This design was run with modified .lib files in place of the original ASAP7 PDK's. Gate delays, capacitances and power were changed (see the excerpt below), so these are not the results of the original ASAP7. The PDK's .lef, .gds and wire RC files are unchanged.

### config.mk
export PLATFORM = asap7
export DESIGN_NAME = lcg_ctrl
export DESIGN_NICKNAME = d
export VERILOG_FILES = /design/src/rtl/lcg_pkg.sv /design/src/rtl/lcg_modreduce.sv /design/src/rtl/lcg_ctrl.sv
export SDC_FILE = /design/constraint.sdc
export NUM_CORES = 2
export LEC_CHECK = 0
export BUFFER_PORTS_ARGS = -buffer_cell BUFx2_ASAP7_75t_R
export CAP_MARGIN = 0
export CORE_MARGIN = 2.5
export CORE_UTILIZATION = 30
export CORNER = WC
export CTS_CLUSTER_DIAMETER = 20
export DETAILED_ROUTE_END_ITERATION = 7
export PLACE_DENSITY = 0.54
export SYNTH_ARGS = -nofsm -noshare
export SYNTH_HDL_FRONTEND = slang
export SYNTH_HIERARCHICAL = 1
export SYNTH_MINIMUM_KEEP_SIZE = 0
export SYNTH_SLANG_ARGS = --single-unit
export WC_NLDM_LIB_FILES = /design/modified/asap7sc7p5t_AO_RVT_SS_nldm_211120.lib /design/modified/asap7sc7p5t_INVBUF_RVT_SS_nldm_220122.lib /design/modified/asap7sc7p5t_OA_RVT_SS_nldm_211120.lib /design/modified/asap7sc7p5t_SIMPLE_RVT_SS_nldm_211120.lib /design/modified/asap7sc7p5t_SEQ_RVT_SS_nldm_220123.lib
### constraint.sdc
# times in ps, capacitances in fF
create_clock -name CLK -period 3290 [get_ports CLK]
set_input_delay 164.5 -clock CLK [delete_from_list [all_inputs] [get_ports CLK]]
set_output_delay 164.5 -clock CLK [all_outputs]
set_load 1 [all_outputs]
### src/rtl/lcg_pkg.sv
// Shared types and constants for the LCG sequencer and its modular reducer.
package lcg_pkg;

    localparam int DEF_WIDTH = 32;
    localparam int DEF_CNT_W = 16;

    function automatic int reduce_cycles(input int w);
        return 2 * w + 1;
    endfunction

    localparam int REDUCE_CYCLES = reduce_cycles(DEF_WIDTH);

    typedef enum logic [1:0] {
        IDLE,
        CALC,
        REDUCE,
        OUT
    } state_t;

endpackage

### src/rtl/lcg_modreduce.sv
// Restoring shift-subtract reducer: r = p mod m, one dividend bit per cycle, MSB first.
module lcg_modreduce
    import lcg_pkg::*;
#(
    parameter int WIDTH = DEF_WIDTH,
    parameter int PW    = REDUCE_CYCLES
) (
    input  logic             CLK,
    input  logic             RST_N,
    input  logic             load,
    input  logic             kill,
    input  logic [PW-1:0]    p,
    input  logic [WIDTH-1:0] m,
    output logic             busy,
    output logic             done,
    output logic [WIDTH-1:0] r
);

    localparam int CW = $clog2(PW + 1);

    logic [PW-1:0]    p_sh;
    logic [WIDTH-1:0] m_q;
    logic [WIDTH-1:0] rem;
    logic [WIDTH-1:0] rem_nxt;
    logic [WIDTH:0]   rem_sh;
    logic [CW-1:0]    cnt;

    // rem < m always, so the shifted value fits WIDTH+1 bits and one subtract restores it.
    assign rem_sh  = {rem, p_sh[PW-1]};
    assign rem_nxt = (rem_sh >= {1'b0, m_q}) ? WIDTH'(rem_sh - {1'b0, m_q})
                                             : rem_sh[WIDTH-1:0];

    assign busy = (cnt != '0);
    // Asserted during the final iteration so the caller can leave on the same edge.
    assign done = (cnt == CW'(1));
    assign r    = rem;

    always_ff @(posedge CLK or negedge RST_N) begin
        if (!RST_N) begin
            p_sh <= '0;
            m_q  <= '0;
            rem  <= '0;
            cnt  <= '0;
        end else if (kill) begin
            cnt <= '0;
        end else if (load) begin
            p_sh <= p;
            m_q  <= m;
            rem  <= '0;
            cnt  <= CW'(PW);
        end else if (busy) begin
            p_sh <= p_sh << 1;
            rem  <= rem_nxt;
            cnt  <= cnt - CW'(1);
        end
    end

endmodule

### src/rtl/lcg_ctrl.sv
// LCG sequencer: emits count values of X(n+1) = (a*X(n) + c) mod m over a valid/ready port.
module lcg_ctrl
    import lcg_pkg::*;
#(
    parameter int WIDTH = DEF_WIDTH,
    parameter int CNT_W = DEF_CNT_W
) (
    input  logic             CLK,
    input  logic             RST_N,
    input  logic             start,
    input  logic [WIDTH-1:0] MODULUS,
    input  logic [WIDTH-1:0] MULTIPLIER,
    input  logic [WIDTH-1:0] INCREMENT,
    input  logic [WIDTH-1:0] seed,
    input  logic [CNT_W-1:0] count,
    input  logic             abort,
    output logic             busy,
    output logic             out_valid,
    input  logic             out_ready,
    output logic [WIDTH-1:0] next_value,
    output logic             done,
    output logic             err
);

    localparam int PW = reduce_cycles(WIDTH);

    state_t           state, state_nxt;
    logic [WIDTH-1:0] m_q, a_q, c_q, x_q;
    logic [CNT_W-1:0] remaining;
    logic             done_q, err_q;
    logic [PW-1:0]    p_calc;
    logic             rd_load, rd_busy, rd_done;
    logic [WIDTH-1:0] rd_r;
    logic             start_ok, go, reject, kill, xfer, fin;

    // a*X + c < 2^(2*WIDTH+1), so the widened product never truncates.
    assign p_calc = PW'(a_q) * PW'(x_q) + PW'(c_q);

    assign start_ok = (state == IDLE) && start && (MODULUS != '0);
    assign go       = start_ok && (count != '0);
    assign reject   = (state == IDLE) && start && (MODULUS == '0);
    assign kill     = (state != IDLE) && abort;
    assign xfer     = (state == OUT) && out_ready && !abort;
    assign fin      = kill || (xfer && remaining == CNT_W'(1)) || (start_ok && count == '0);

    assign busy       = (state != IDLE);
    assign out_valid  = (state == OUT);
    assign next_value = out_valid ? rd_r : '0;
    assign done       = done_q;
    assign err        = err_q;

    lcg_modreduce #(.WIDTH(WIDTH), .PW(PW)) u_reduce (
        .CLK   (CLK),
        .RST_N (RST_N),
        .load  (rd_load),
        .kill  (kill),
        .p     (p_calc),
        .m     (m_q),
        .busy  (rd_busy),
        .done  (rd_done),
        .r     (rd_r)
    );

    always_comb begin
        state_nxt = state;
        rd_load   = 1'b0;
        unique case (state)
            IDLE:   if (go) state_nxt = CALC;
            CALC:   if (!rd_busy) begin
                        rd_load   = 1'b1;
                        state_nxt = REDUCE;
                    end
            REDUCE: if (rd_done) state_nxt = OUT;
            OUT:    if (out_ready) state_nxt = (remaining == CNT_W'(1)) ? IDLE : CALC;
            default: state_nxt = IDLE;
        endcase
        // Abort outranks every other transition, including a same-cycle handshake.
        if (kill) begin
            state_nxt = IDLE;
            rd_load   = 1'b0;
        end
    end

    always_ff @(posedge CLK or negedge RST_N) begin
        if (!RST_N) begin
            state     <= IDLE;
            m_q       <= '0;
            a_q       <= '0;
            c_q       <= '0;
            x_q       <= '0;
            remaining <= '0;
            done_q    <= 1'b0;
            err_q     <= 1'b0;
        end else begin
            state  <= state_nxt;
            done_q <= fin;
            err_q  <= reject;
            if (go) begin
                m_q       <= MODULUS;
                a_q       <= MULTIPLIER;
                c_q       <= INCREMENT;
                x_q       <= seed;
                remaining <= count;
            end else if (xfer) begin
                x_q       <= rd_r;
                remaining <= remaining - CNT_W'(1);
            end else if (kill) begin
                remaining <= '0;
            end
        end
    end

endmodule

### asap7_excerpts/config.mk
# From asap7/config.mk (excerpt)
# A value set with ?= is a default, which the design's own settings replace.
export DONT_USE_CELLS          = *x1p*_ASAP7* *xp*_ASAP7*
export DONT_USE_CELLS          += SDF* ICG*
export PLACE_DENSITY ?= 0.60
export MIN_ROUTING_LAYER       ?= M2
export MIN_CLK_ROUTING_LAYER   ?= M4
export MAX_ROUTING_LAYER       ?= M7
### asap7_excerpts/tech.lef
# From asap7/lef/asap7_tech_1x_201209.lef (excerpt)
LAYER M2
  TYPE ROUTING ;
  DIRECTION HORIZONTAL ;
  WIDTH 0.018 ;
  PITCH 0.045 0.036 ;
END M2
LAYER M3
  TYPE ROUTING ;
  DIRECTION VERTICAL ;
  PITCH 0.036 ;
  WIDTH 0.018 ;
END M3
LAYER M4
  TYPE ROUTING ;
  DIRECTION HORIZONTAL ;
  PITCH 0.048 ;
  WIDTH 0.024 ;
END M4
LAYER M5
  TYPE ROUTING ;
  DIRECTION VERTICAL ;
  PITCH 0.048 ;
  WIDTH 0.024 ;
END M5
LAYER M6
  TYPE ROUTING ;
  DIRECTION HORIZONTAL ;
  PITCH 0.064 ;
  WIDTH 0.032 ;
END M6
LAYER M7
  TYPE ROUTING ;
  DIRECTION VERTICAL ;
  PITCH 0.064 ;
  WIDTH 0.032 ;
  TYPE ROUTING ;
  DIRECTION VERTICAL ;
END M7
# From asap7/lef/asap7sc7p5t_28_R_1x_220121a.lef (excerpt)
SITE asap7sc7p5t
  CLASS CORE ;
  SIZE 0.054 BY 0.270 ;
END asap7sc7p5t
### asap7_excerpts/setRC.tcl
# From asap7/setRC.tcl (excerpt)
# kohm/um and fF/um, for estimates until the routed wires are extracted.
set_layer_rc -layer M2 -resistance 4.62311E-02 -capacitance 1.84542E-01
set_layer_rc -layer M3 -resistance 3.63251E-02 -capacitance 1.53955E-01
set_layer_rc -layer M4 -resistance 2.03083E-02 -capacitance 1.89434E-01
set_layer_rc -layer M5 -resistance 1.93005E-02 -capacitance 1.71593E-01
set_layer_rc -layer M6 -resistance 1.18619E-02 -capacitance 1.76146E-01
set_layer_rc -layer M7 -resistance 1.25311E-02 -capacitance 1.47030E-01
set_wire_rc -signal -resistance 3.23151E-02 -capacitance 1.73323E-01
set_wire_rc -clock -resistance 5.13971E-02 -capacitance 1.44549E-01
### asap7_excerpts/modified/cells.lib
/* Modified .lib (not the original ASAP7 values) */
/* An excerpt, not the whole library; the values are the modified ones that the flow read. It holds,
   for a selection of cell families, the type with the most total area after synthesis. It also
   covers part of the worst setup path after synthesis. Some of that path's arcs have their delay
   table, with only the index points near the path's slews and loads. Of an arc's conditions, only
   those that set its delay on the path are kept. Further tables are examples, with their first few
   index points only. Units and nominal conditions, the same in each file, are given once.
   Everything else is left out. */
/* /design/modified/asap7sc7p5t_AO_RVT_SS_nldm_211120.lib (modified) */
library (asap7sc7p5t_AO_RVT_SS_nldm_211120) {
  delay_model : table_lookup;
  capacitive_load_unit (1,ff);
  leakage_power_unit : "1pW";
  time_unit : "1ps";
  voltage_unit : "1V";
  nom_voltage : 0.63;
  lu_table_template (delay_template_7x7_x1) {
    variable_1 : input_net_transition;
    variable_2 : total_output_net_capacitance;
  }
  cell (AO21x1_ASAP7_75t_R) {
    area : 0.08748;
    leakage_power () {
      value : 3175.18;
    }
    pin (Y) {
      direction : output;
      function : "(A1 * A2) + (B)";
      max_capacitance : 46.08;
      timing () {
        related_pin : "A2";
        timing_sense : positive_unate;
        timing_type : combinational;
        cell_rise (delay_template_7x7_x1) {
          index_1 ("20, 40");
          index_2 ("0.72, 1.44, 2.88");
          values ( \
            "18.9959, 22.3809, 28.6447", \
            "22.6204, 26.0367, 32.2931" \
          );
        }
      }
    }
    pin (A1) {
      direction : input;
      capacitance : 0.43733;
    }
    pin (A2) {
      direction : input;
      capacitance : 0.449014;
    }
    pin (B) {
      direction : input;
      capacitance : 0.44977;
    }
  }
}
/* /design/modified/asap7sc7p5t_INVBUF_RVT_SS_nldm_220122.lib (modified) */
library (asap7sc7p5t_INVBUF_RVT_SS_nldm_211120) {
  lu_table_template (delay_template_7x7_x1) {
    variable_1 : input_net_transition;
    variable_2 : total_output_net_capacitance;
  }
  cell (BUFx2_ASAP7_75t_R) {
    area : 0.0729;
    leakage_power () {
      value : 3866.09;
    }
    pin (Y) {
      direction : output;
      function : "A";
      max_capacitance : 92.16;
      timing () {
        related_pin : "A";
        timing_sense : positive_unate;
        timing_type : combinational;
        cell_fall (delay_template_7x7_x1) {
          index_1 ("20, 40, 80");
          index_2 ("5.76, 11.52");
          values ( \
            "29.5797, 39.006", \
            "34.1343, 43.4628", \
            "41.7447, 51.2222" \
          );
        }
      }
    }
    pin (A) {
      direction : input;
      capacitance : 0.62806;
    }
  }
  cell (INVx1_ASAP7_75t_R) {
    area : 0.04374;
    leakage_power () {
      value : 933.449;
    }
    pin (Y) {
      direction : output;
      function : "!A";
      max_capacitance : 46.08;
      timing () {
        related_pin : "A";
        timing_sense : negative_unate;
        timing_type : combinational;
        cell_rise (delay_template_7x7_x1) {
          index_1 ("5, 10");
          index_2 ("0.72, 1.44, 2.88");
          values ( \
            "7.05458, 10.3825, 16.9539", \
            "8.3109, 11.6618, 18.2407" \
          );
        }
      }
    }
    pin (A) {
      direction : input;
      capacitance : 0.515102;
    }
  }
}
/* /design/modified/asap7sc7p5t_OA_RVT_SS_nldm_211120.lib (modified) */
library (asap7sc7p5t_OA_RVT_SS_nldm_211120) {
  lu_table_template (delay_template_7x7_x1) {
    variable_1 : input_net_transition;
    variable_2 : total_output_net_capacitance;
  }
  cell (OA211x2_ASAP7_75t_R) {
    area : 0.11664;
    leakage_power () {
      value : 4220.07;
    }
    pin (Y) {
      direction : output;
      function : "(A1 * B * C) + (A2 * B * C)";
      max_capacitance : 92.16;
    }
    pin (A1) {
      direction : input;
      capacitance : 0.452518;
    }
    pin (A2) {
      direction : input;
      capacitance : 0.481403;
    }
    pin (B) {
      direction : input;
      capacitance : 0.364942;
    }
    pin (C) {
      direction : input;
      capacitance : 0.375156;
    }
  }
  cell (OA21x2_ASAP7_75t_R) {
    area : 0.10206;
    pin (Y) {
      direction : output;
      function : "(A1 * B) + (A2 * B)";
      max_capacitance : 92.16;
      timing () {
        related_pin : "A2";
        timing_sense : positive_unate;
        timing_type : combinational;
        cell_fall (delay_template_7x7_x1) {
          index_1 ("10, 20, 40, 80, 160");
          index_2 ("1.44, 2.88");
          values ( \
            "31.5097, 35.9568", \
            "33.8076, 38.259", \
            "39.0173, 43.4463", \
            "47.7368, 52.3322", \
            "59.2462, 64.1248" \
          );
        }
      }
    }
    pin (A1) {
      direction : input;
      capacitance : 0.513005;
    }
    pin (A2) {
      direction : input;
      capacitance : 0.542924;
    }
    pin (B) {
      direction : input;
      capacitance : 0.531608;
    }
  }
}
/* /design/modified/asap7sc7p5t_SIMPLE_RVT_SS_nldm_211120.lib (modified) */
library (asap7sc7p5t_SIMPLE_RVT_SS_nldm_211120) {
  lu_table_template (delay_template_7x7_x1) {
    variable_1 : input_net_transition;
    variable_2 : total_output_net_capacitance;
  }
  power_lut_template (power_template_7x7_x1) {
    variable_1 : input_transition_time;
    variable_2 : total_output_net_capacitance;
  }
  cell (AND2x2_ASAP7_75t_R) {
    area : 0.08748;
    leakage_power () {
      value : 4923.44;
    }
    pin (Y) {
      direction : output;
      function : "(A * B)";
      max_capacitance : 92.16;
      timing () {
        related_pin : "A";
        timing_sense : positive_unate;
        timing_type : combinational;
        cell_rise (delay_template_7x7_x1) {
          index_1 ("5, 10, 20");
          index_2 ("1.44, 2.88");
          values ( \
            "21.8153, 26.1895", \
            "22.9147, 27.2867", \
            "24.9342, 29.2926" \
          );
        }
      }
    }
    pin (A) {
      direction : input;
      capacitance : 0.429596;
    }
    pin (B) {
      direction : input;
      capacitance : 0.470772;
    }
  }
  cell (FAx1_ASAP7_75t_R) {
    area : 0.20412;
    leakage_power () {
      value : 3937.48;
    }
    pin (CON) {
      direction : output;
      function : "(!A * !B) + (!A * !CI) + (!B * !CI)";
      max_capacitance : 46.08;
      internal_power () {
        related_pin : "CI";
        when : "(!A * B)";
        rise_power (power_template_7x7_x1) {
          index_1 ("5, 10, 20");
          index_2 ("0.72, 1.44, 2.88");
          values ( \
            "0.191916, 0.1926, 0.193499", \
            "0.190746, 0.191927, 0.193051", \
            "0.187774, 0.189245, 0.191036" \
          );
        }
      }
    }
    pin (SN) {
      direction : output;
      function : "(A * B * !CI) + (A * !B * CI) + (!A * B * CI) + (!A * !B * !CI)";
      max_capacitance : 46.08;
      timing () {
        related_pin : "A";
        timing_sense : positive_unate;
        timing_type : combinational;
        when : "(B * !CI)";
        cell_fall (delay_template_7x7_x1) {
          index_1 ("20, 40, 80, 160");
          index_2 ("1.44, 2.88, 5.76");
          values ( \
            "57.2578, 87.0108, 146.035", \
            "60.8229, 90.5855, 149.939", \
            "67.3987, 97.4114, 157", \
            "78.4618, 110.042, 169.872" \
          );
        }
      }
    }
    pin (A) {
      direction : input;
      capacitance : 1.66461;
    }
    pin (B) {
      direction : input;
      capacitance : 1.82137;
    }
    pin (CI) {
      direction : input;
      capacitance : 1.38214;
    }
  }
  cell (NAND2x1_ASAP7_75t_R) {
    area : 0.08748;
    leakage_power () {
      value : 1336.07;
    }
    pin (Y) {
      direction : output;
      function : "(!A) + (!B)";
      max_capacitance : 46.08;
      timing () {
        related_pin : "B";
        timing_sense : negative_unate;
        timing_type : combinational;
        cell_fall (delay_template_7x7_x1) {
          index_1 ("5, 10, 20");
          index_2 ("0.72, 1.44, 2.88");
          values ( \
            "5.33864, 7.25405, 11.0552", \
            "6.31058, 8.21026, 11.9601", \
            "8.05486, 10.2195, 13.9669" \
          );
        }
      }
    }
    pin (A) {
      direction : input;
      capacitance : 0.887903;
    }
    pin (B) {
      direction : input;
      capacitance : 0.887466;
    }
  }
  cell (NOR2x1_ASAP7_75t_R) {
    area : 0.08748;
    leakage_power () {
      value : 2245.2;
    }
    pin (Y) {
      direction : output;
      function : "(!A * !B)";
      max_capacitance : 46.08;
      timing () {
        related_pin : "A";
        timing_sense : negative_unate;
        timing_type : combinational;
        cell_rise (delay_template_7x7_x1) {
          index_1 ("5, 10, 20");
          index_2 ("0.72, 1.44");
          values ( \
            "7.66959, 10.2271", \
            "8.56724, 11.1438", \
            "10.1212, 12.717" \
          );
        }
      }
      internal_power () {
        related_pin : "B";
        rise_power (power_template_7x7_x1) {
          index_1 ("5, 10");
          index_2 ("0.72, 1.44, 2.88");
          values ( \
            "0.315151, 0.319737, 0.322256", \
            "0.306701, 0.312203, 0.316805" \
          );
        }
      }
    }
    pin (A) {
      direction : input;
      capacitance : 0.864989;
    }
    pin (B) {
      direction : input;
      capacitance : 0.879202;
    }
  }
  cell (OR2x2_ASAP7_75t_R) {
    area : 0.08748;
    leakage_power () {
      value : 2718.55;
    }
    pin (Y) {
      direction : output;
      function : "(A) + (B)";
      max_capacitance : 92.16;
      timing () {
        related_pin : "A";
        timing_sense : positive_unate;
        timing_type : combinational;
        cell_fall (delay_template_7x7_x1) {
          index_1 ("20, 40");
          index_2 ("1.44, 2.88, 5.76");
          values ( \
            "28.3765, 32.1474, 38.3484", \
            "31.884, 35.631, 41.8671" \
          );
        }
      }
    }
    pin (A) {
      direction : input;
      capacitance : 0.439922;
    }
    pin (B) {
      direction : input;
      capacitance : 0.452744;
    }
  }
  cell (TIEHIx1_ASAP7_75t_R) {
    area : 0.04374;
    leakage_power () {
      value : 1.8282;
    }
    pin (H) {
      direction : output;
      function : "1";
    }
  }
  cell (XNOR2x2_ASAP7_75t_R) {
    area : 0.16038;
    leakage_power () {
      value : 7084.71;
    }
    pin (Y) {
      direction : output;
      function : "(A * B) + (!A * !B)";
      max_capacitance : 92.16;
    }
    pin (A) {
      direction : input;
      capacitance : 0.974366;
    }
    pin (B) {
      direction : input;
      capacitance : 0.927494;
    }
  }
  cell (XOR2x2_ASAP7_75t_R) {
    area : 0.16038;
    pin (Y) {
      direction : output;
      function : "(A * !B) + (!A * B)";
      max_capacitance : 92.16;
      timing () {
        related_pin : "B";
        timing_sense : negative_unate;
        timing_type : combinational;
        when : "A";
        cell_rise (delay_template_7x7_x1) {
          index_1 ("5, 10, 20");
          index_2 ("1.44, 2.88, 5.76, 11.52");
          values ( \
            "30.7518, 34.5743, 41.1736, 53.3687", \
            "31.8476, 35.6735, 42.2712, 54.4674", \
            "34.1067, 37.9359, 44.5277, 56.73" \
          );
        }
      }
    }
    pin (A) {
      direction : input;
      capacitance : 0.915035;
    }
    pin (B) {
      direction : input;
      capacitance : 0.973248;
    }
  }
}
/* /design/modified/asap7sc7p5t_SEQ_RVT_SS_nldm_220123.lib (modified) */
library (asap7sc7p5t_SEQ_RVT_SS_nldm_220123) {
  lu_table_template (delay_template_7x7) {
    variable_1 : input_net_transition;
    variable_2 : total_output_net_capacitance;
  }
  power_lut_template (passive_power_template_7x1) {
    variable_1 : input_transition_time;
  }
  cell (DFFASRHQNx1_ASAP7_75t_R) {
    area : 0.37908;
    leakage_power () {
      value : 7888.65;
    }
    pin (QN) {
      direction : output;
      function : "IQN";
      max_capacitance : 46.08;
      timing () {
        related_pin : "CLK";
        timing_sense : non_unate;
        timing_type : rising_edge;
        cell_fall (delay_template_7x7) {
          index_1 ("5, 10, 20");
          index_2 ("2.88, 5.76");
          values ( \
            "100.777, 120.711", \
            "102.578, 122.497", \
            "106.15, 126.079" \
          );
        }
      }
    }
    pin (CLK) {
      direction : input;
      capacitance : 0.394924;
      internal_power () {
        when : "(!D * !RESETN * !SETN * !QN)";
        rise_power (passive_power_template_7x1) {
          index_1 ("5, 10");
          values ( \
            "0.38845, 0.385574" \
          );
        }
      }
    }
    pin (D) {
      direction : input;
      capacitance : 0.480308;
    }
    pin (RESETN) {
      direction : input;
      capacitance : 0.640663;
    }
    pin (SETN) {
      direction : input;
      capacitance : 0.934033;
    }
    ff (IQN,IQNN) {
      clear : "!SETN";
      clocked_on : "CLK";
      next_state : "!D";
      preset : "!RESETN";
    }
  }
}
# results with the modified .lib
Cells and area after synthesis, for the excerpt's cell types
Instances and area
  FAx1: number 912, total area 186.157 sq um
  DFFASRHQNx1: number 284, total area 107.659 sq um
  NOR2x1: number 1034, total area 90.454 sq um
  INVx1: number 1633, total area 71.427 sq um
  XNOR2x2: number 205, total area 32.878 sq um
  XOR2x2: number 173, total area 27.746 sq um
  BUFx2: number 341, total area 24.859 sq um
  AO21x1: number 247, total area 21.608 sq um
  OR2x2: number 229, total area 20.033 sq um
  AND2x2: number 176, total area 15.396 sq um
  OA211x2: number 129, total area 15.047 sq um
  NAND2x1: number 149, total area 13.035 sq um
  OA21x2: number 115, total area 11.737 sq um
  TIEHIx1: number 2, total area 0.087 sq um
  other types (35): number 621, total area 72.740 sq um
  all cells: number 6250, total area 710.862 sq um

Worst setup path after synthesis, arc by arc
OpenSTA, ideal clock, no wires.
Launch
  path type: register to register
  clock arrival at the launching flip-flop: 0.0 ps
Arc by arc
  DFFASRHQNx1: pins CLK -> QN, transitions rise -> fall, input transition 0.0 ps, output load 4.32 fF, cell delay 108.9 ps, output arrival 108.9 ps
  BUFx2: pins A -> Y, transitions fall -> fall, input transition 71.3 ps, output load 7.19 fF, cell delay 42.4 ps, output arrival 151.4 ps
  BUFx2: pins A -> Y, transitions fall -> fall, input transition 28.4 ps, output load 7.36 fF, cell delay 34.1 ps, output arrival 185.5 ps
  BUFx2: pins A -> Y, transitions fall -> fall, input transition 28.1 ps, output load 8.10 fF, cell delay 35.2 ps, output arrival 220.7 ps
  OR2x2: pins A -> Y, transitions fall -> fall, input transition 30.4 ps, output load 1.47 fF, cell delay 30.3 ps, output arrival 251.0 ps
  XOR2x2: pins A -> Y, transitions fall -> rise, input transition 12.8 ps, output load 1.82 fF, cell delay 33.1 ps, output arrival 284.1 ps
  FAx1: pins B -> SN, transitions rise -> fall, input transition 14.5 ps, output load 1.66 fF, cell delay 60.3 ps, output arrival 344.4 ps
  FAx1: pins A -> SN, transitions fall -> fall, input transition 42.9 ps, output load 4.50 fF, cell delay 124.4 ps, output arrival 468.8 ps
  OA21x2: pins A2 -> Y, transitions fall -> fall, input transition 95.9 ps, output load 0.49 fF, cell delay 46.9 ps, output arrival 515.7 ps
  OR4x1: pins D -> Y, transitions fall -> fall, input transition 13.6 ps, output load 0.37 fF, cell delay 39.9 ps, output arrival 555.7 ps
  OA211x2: pins C -> Y, transitions fall -> fall, input transition 13.5 ps, output load 0.96 fF, cell delay 47.0 ps, output arrival 602.7 ps
  XOR2x2: pins B -> Y, transitions fall -> rise, input transition 18.5 ps, output load 4.23 fF, cell delay 40.7 ps, output arrival 643.4 ps
  [... 10 more ...]
  AO21x1: pins A1 -> Y, transitions rise -> rise, input transition 15.8 ps, output load 3.05 fF, cell delay 28.0 ps, output arrival 930.0 ps
  AO31x2: pins A2 -> Y, transitions rise -> rise, input transition 31.9 ps, output load 3.06 fF, cell delay 28.2 ps, output arrival 958.2 ps
  AO21x1: pins A2 -> Y, transitions rise -> rise, input transition 20.2 ps, output load 0.38 fF, cell delay 17.5 ps, output arrival 975.7 ps
  AO221x1: pins B2 -> Y, transitions rise -> rise, input transition 8.3 ps, output load 1.36 fF, cell delay 25.6 ps, output arrival 1001.3 ps
  AO221x1: pins B2 -> Y, transitions rise -> rise, input transition 19.4 ps, output load 1.36 fF, cell delay 27.4 ps, output arrival 1028.7 ps
  AO221x1: pins B2 -> Y, transitions rise -> rise, input transition 19.4 ps, output load 1.73 fF, cell delay 29.1 ps, output arrival 1057.8 ps
  AOI21x1: pins A2 -> Y, transitions rise -> fall, input transition 22.6 ps, output load 1.92 fF, cell delay 13.5 ps, output arrival 1071.3 ps
  OA21x2: pins A2 -> Y, transitions fall -> fall, input transition 17.5 ps, output load 0.84 fF, cell delay 31.4 ps, output arrival 1102.7 ps
  XNOR2x2: pins B -> Y, transitions fall -> rise, input transition 12.5 ps, output load 0.89 fF, cell delay 27.2 ps, output arrival 1129.9 ps
  NAND2x1: pins B -> Y, transitions rise -> fall, input transition 10.2 ps, output load 0.37 fF, cell delay 5.4 ps, output arrival 1135.4 ps
  OA211x2: pins C -> Y, transitions fall -> fall, input transition 7.7 ps, output load 0.90 fF, cell delay 45.2 ps, output arrival 1180.6 ps
  AOI21x1: pins B -> Y, transitions fall -> rise, input transition 18.3 ps, output load 0.48 fF, cell delay 11.3 ps, output arrival 1191.9 ps
At the end point
  data arrival time: 1191.9 ps
  required time: 3256.6 ps
  setup slack: 2064.7 ps

# results with the modified .lib
==> run summary <==
final setup fails: 0
# port buffers: 184
Primary FF master, synth: DFFASRHQNx1
HPWL Detailed: 14.4 mm
synth cell count leaders: INVx1 (1633), NOR2x1 (1034), FAx1 (912), BUFx2 (341), DFFASRHQNx1 (284)
Avg Vias per Cell: 7.11
Final Hold Fails: 0
Crit-path slowest cell: DFFASRHQNx1
R2R cell count: 34
drt first pass iters: 5
All-Layer GR Usage: 7.68%
Avg Cell Area, Syn: 0.114 um^2
Setup CP Type: register to register
Final Hold Slack: 70.4 ps
fmax: 0.737 GHz
DR vias: 49237
number of diodes: 0
CTS Sinks: 284
Starting Density: 30.3%
total number of H-tree levels: 1
Wirelength per Cell: 2.67 um
Die Height: 53.7 um
die footprint: 2880 um^2
share of layout cells above drive strength 1: 22.4%
Worst setup EP type: register
Design Area, Final: 743 um^2
count leader, synth: INVx1
gpl congestion: 0.588
CP max FO: 19
synthesized area: 711 um^2
Final Max Tran Viols: 0
post-synth top area cell: FAx1
# hold bufs at CTS: 0
post_cts resized: 0
Hold Path Stages: 1
status: finished, final reports clean
Max clock buf depth: 3
largest net degree at the start of global routing: 106
core region area: 2350 um^2
Worst Setup Start Kind: register
Worst EP arrival: 1396 ps
vias in the first global route: 47608
Seq/Total Area, Yosys: 15.1%
Tmin final: 1356 ps
register bit total from synthesis: 284
Num CTS Buffers: 22
Routed WL: 18.5 mm
Hold Crit Class: register to register
Site Rows: 179
remaining antenna violation count after routing: 0
top-area cell type share of the netlist area: 26.2%
clock insertion delay at the later pin of the skew report: 87 ps
Area Growth Syn to Fin: 4.47%
initial drt markers: 1205
Final Skew: 15.6 ps
global route total overflow: 0
Synth async-reset ratio: 100%
clock-pin slew on the worst setup and hold paths: 14 ps
Synth warnings: 33
final net count: 7520
Worst-Margin Slew: 297 ps
Post-CTS Setup Inserts: 0
chip width: 53.7 um
RSZ-0062 raised after global routing: no
Final WS setup: 1934 ps
drt drc: 0
Crit path top cell by count: FAx1
Sum Neg Setup Slack: 0 ps
MaxCap Viol Count: 0
DP Area: 729 um^2
CTS tree: built
post-synthesis cell count: 6250
Root Driver: BUFx16f
Yosys cell types: 49
I/O Pins: 185
crit-path max cell delay: 201 ps
dpl ws: 1954 ps
first-pass GRT wire length: 27.9 mm
final worst-path cycle share: 41.2%
Worst Path Required: 3330 ps
synth top area cells: FAx1 (26%), DFFASRHQNx1 (15%), NOR2x1 (13%), INVx1 (10%), XNOR2x2 (4.6%)
relative slew slack: 7.27%
==> layer usage <==
| layer | track usage [%] | wire length [um] |
|---|---|---|
| M2 | 17.9 | 6780 |
| M3 | 16.1 | 9340 |
| M4 | 2.38 | 2070 |
| M5 | 0.728 | 285 |
| M6 | 0 | 0 |
| M7 | 0 | 0 |
==> state kept, by name, indices dropped and copies added, names as in the netlist, 16 cells and up <==
signal	flops
a_q	32
c_q	32
m_q	32
remaining	16
u_reduce/m_q	32
u_reduce/p_sh	65
u_reduce/r	32
x_q	32
==> final timing paths <==
check / start / slack (ps) / end
max: a_q[8] / 1934 / u_reduce/p_sh[59]
min: u_reduce/p_sh[33] / 70 / u_reduce/p_sh[33]
max reg2reg: a_q[8] / 1934 / u_reduce/p_sh[59]
min reg2reg: u_reduce/p_sh[33] / 70 / u_reduce/p_sh[33]
max in group asynchronous: RST_N / 2880 / x_q[23]
min in group asynchronous: RST_N / 85 / c_q[15]
==> layout make-up <==
cell class / count / area (um^2)
Fill cell: 11302 / 1610
Multi-Input combinational cell: 3955 / 503
Sequential cell: 284 / 108
Inverter: 1645 / 72.2
Timing Repair Buffer: 267 / 20.8
Tap cell: 448 / 13.1
Tie cell: 284 / 12.4
Clock buffer: 27 / 9.86
Clock inverter: 13 / 3.35
==> worst max-delay path: cells and delay by family, from the launching register on <==
family	cells	cell delay, ps
xor+xnor	1	21
buf+inv	8	212
fa+ha+maj	8	400
simple gates	3	78
flops	1	201
compound gates	14	385
==> cell families (layout without fill, tap and decap cells) <==
group | Yosys count | after routing | share of synthesized area (%)
other cells | 2 | 284 | 0.0123
buf+inv | 2009 | 1952 | 14.0
simple gates | 1843 | 1843 | 23.1
flops | 284 | 284 | 15.1
xor+xnor | 386 | 386 | 8.73
compound gates | 730 | 730 | 11.2
fa+ha+maj | 996 | 996 | 27.7
==> cell usage in the layout, fill, tap and decap left out, types with 17 or more instances in the layout <==
master	instances
AO32x1	25
BUFx2	218
OA21x2	115
AND2x2	176
TIEHIx1	284
NAND3x1	17
XOR2x2	173
AO21x1	246
XNOR2x2	205
AND3x1	104
MAJx2	84
AND4x1	19
AOI21x1	90
DFFASRHQNx1	284
OR2x2	229
OR4x1	28
OAI21x1	28
FAx1	912
INVx1	1635
BUFx3	31
OA211x2	129
AO22x1	22
NOR2x1	1034
BUFx5	17
AO221x1	34
BUFx24	19
OR3x1	63
NAND2x1	149
==> stage by stage <==
stage	utilization [%]	cells
floorplan	-	6532
global placement	31.1	6883
detailed placement	31.1	6883
CTS	31.6	6923
global route	31.6	6923
finish	31.6	6923
Power is not shown: default switching activity piles up to over one toggle a cycle in this logic, so the estimate is an artifact.
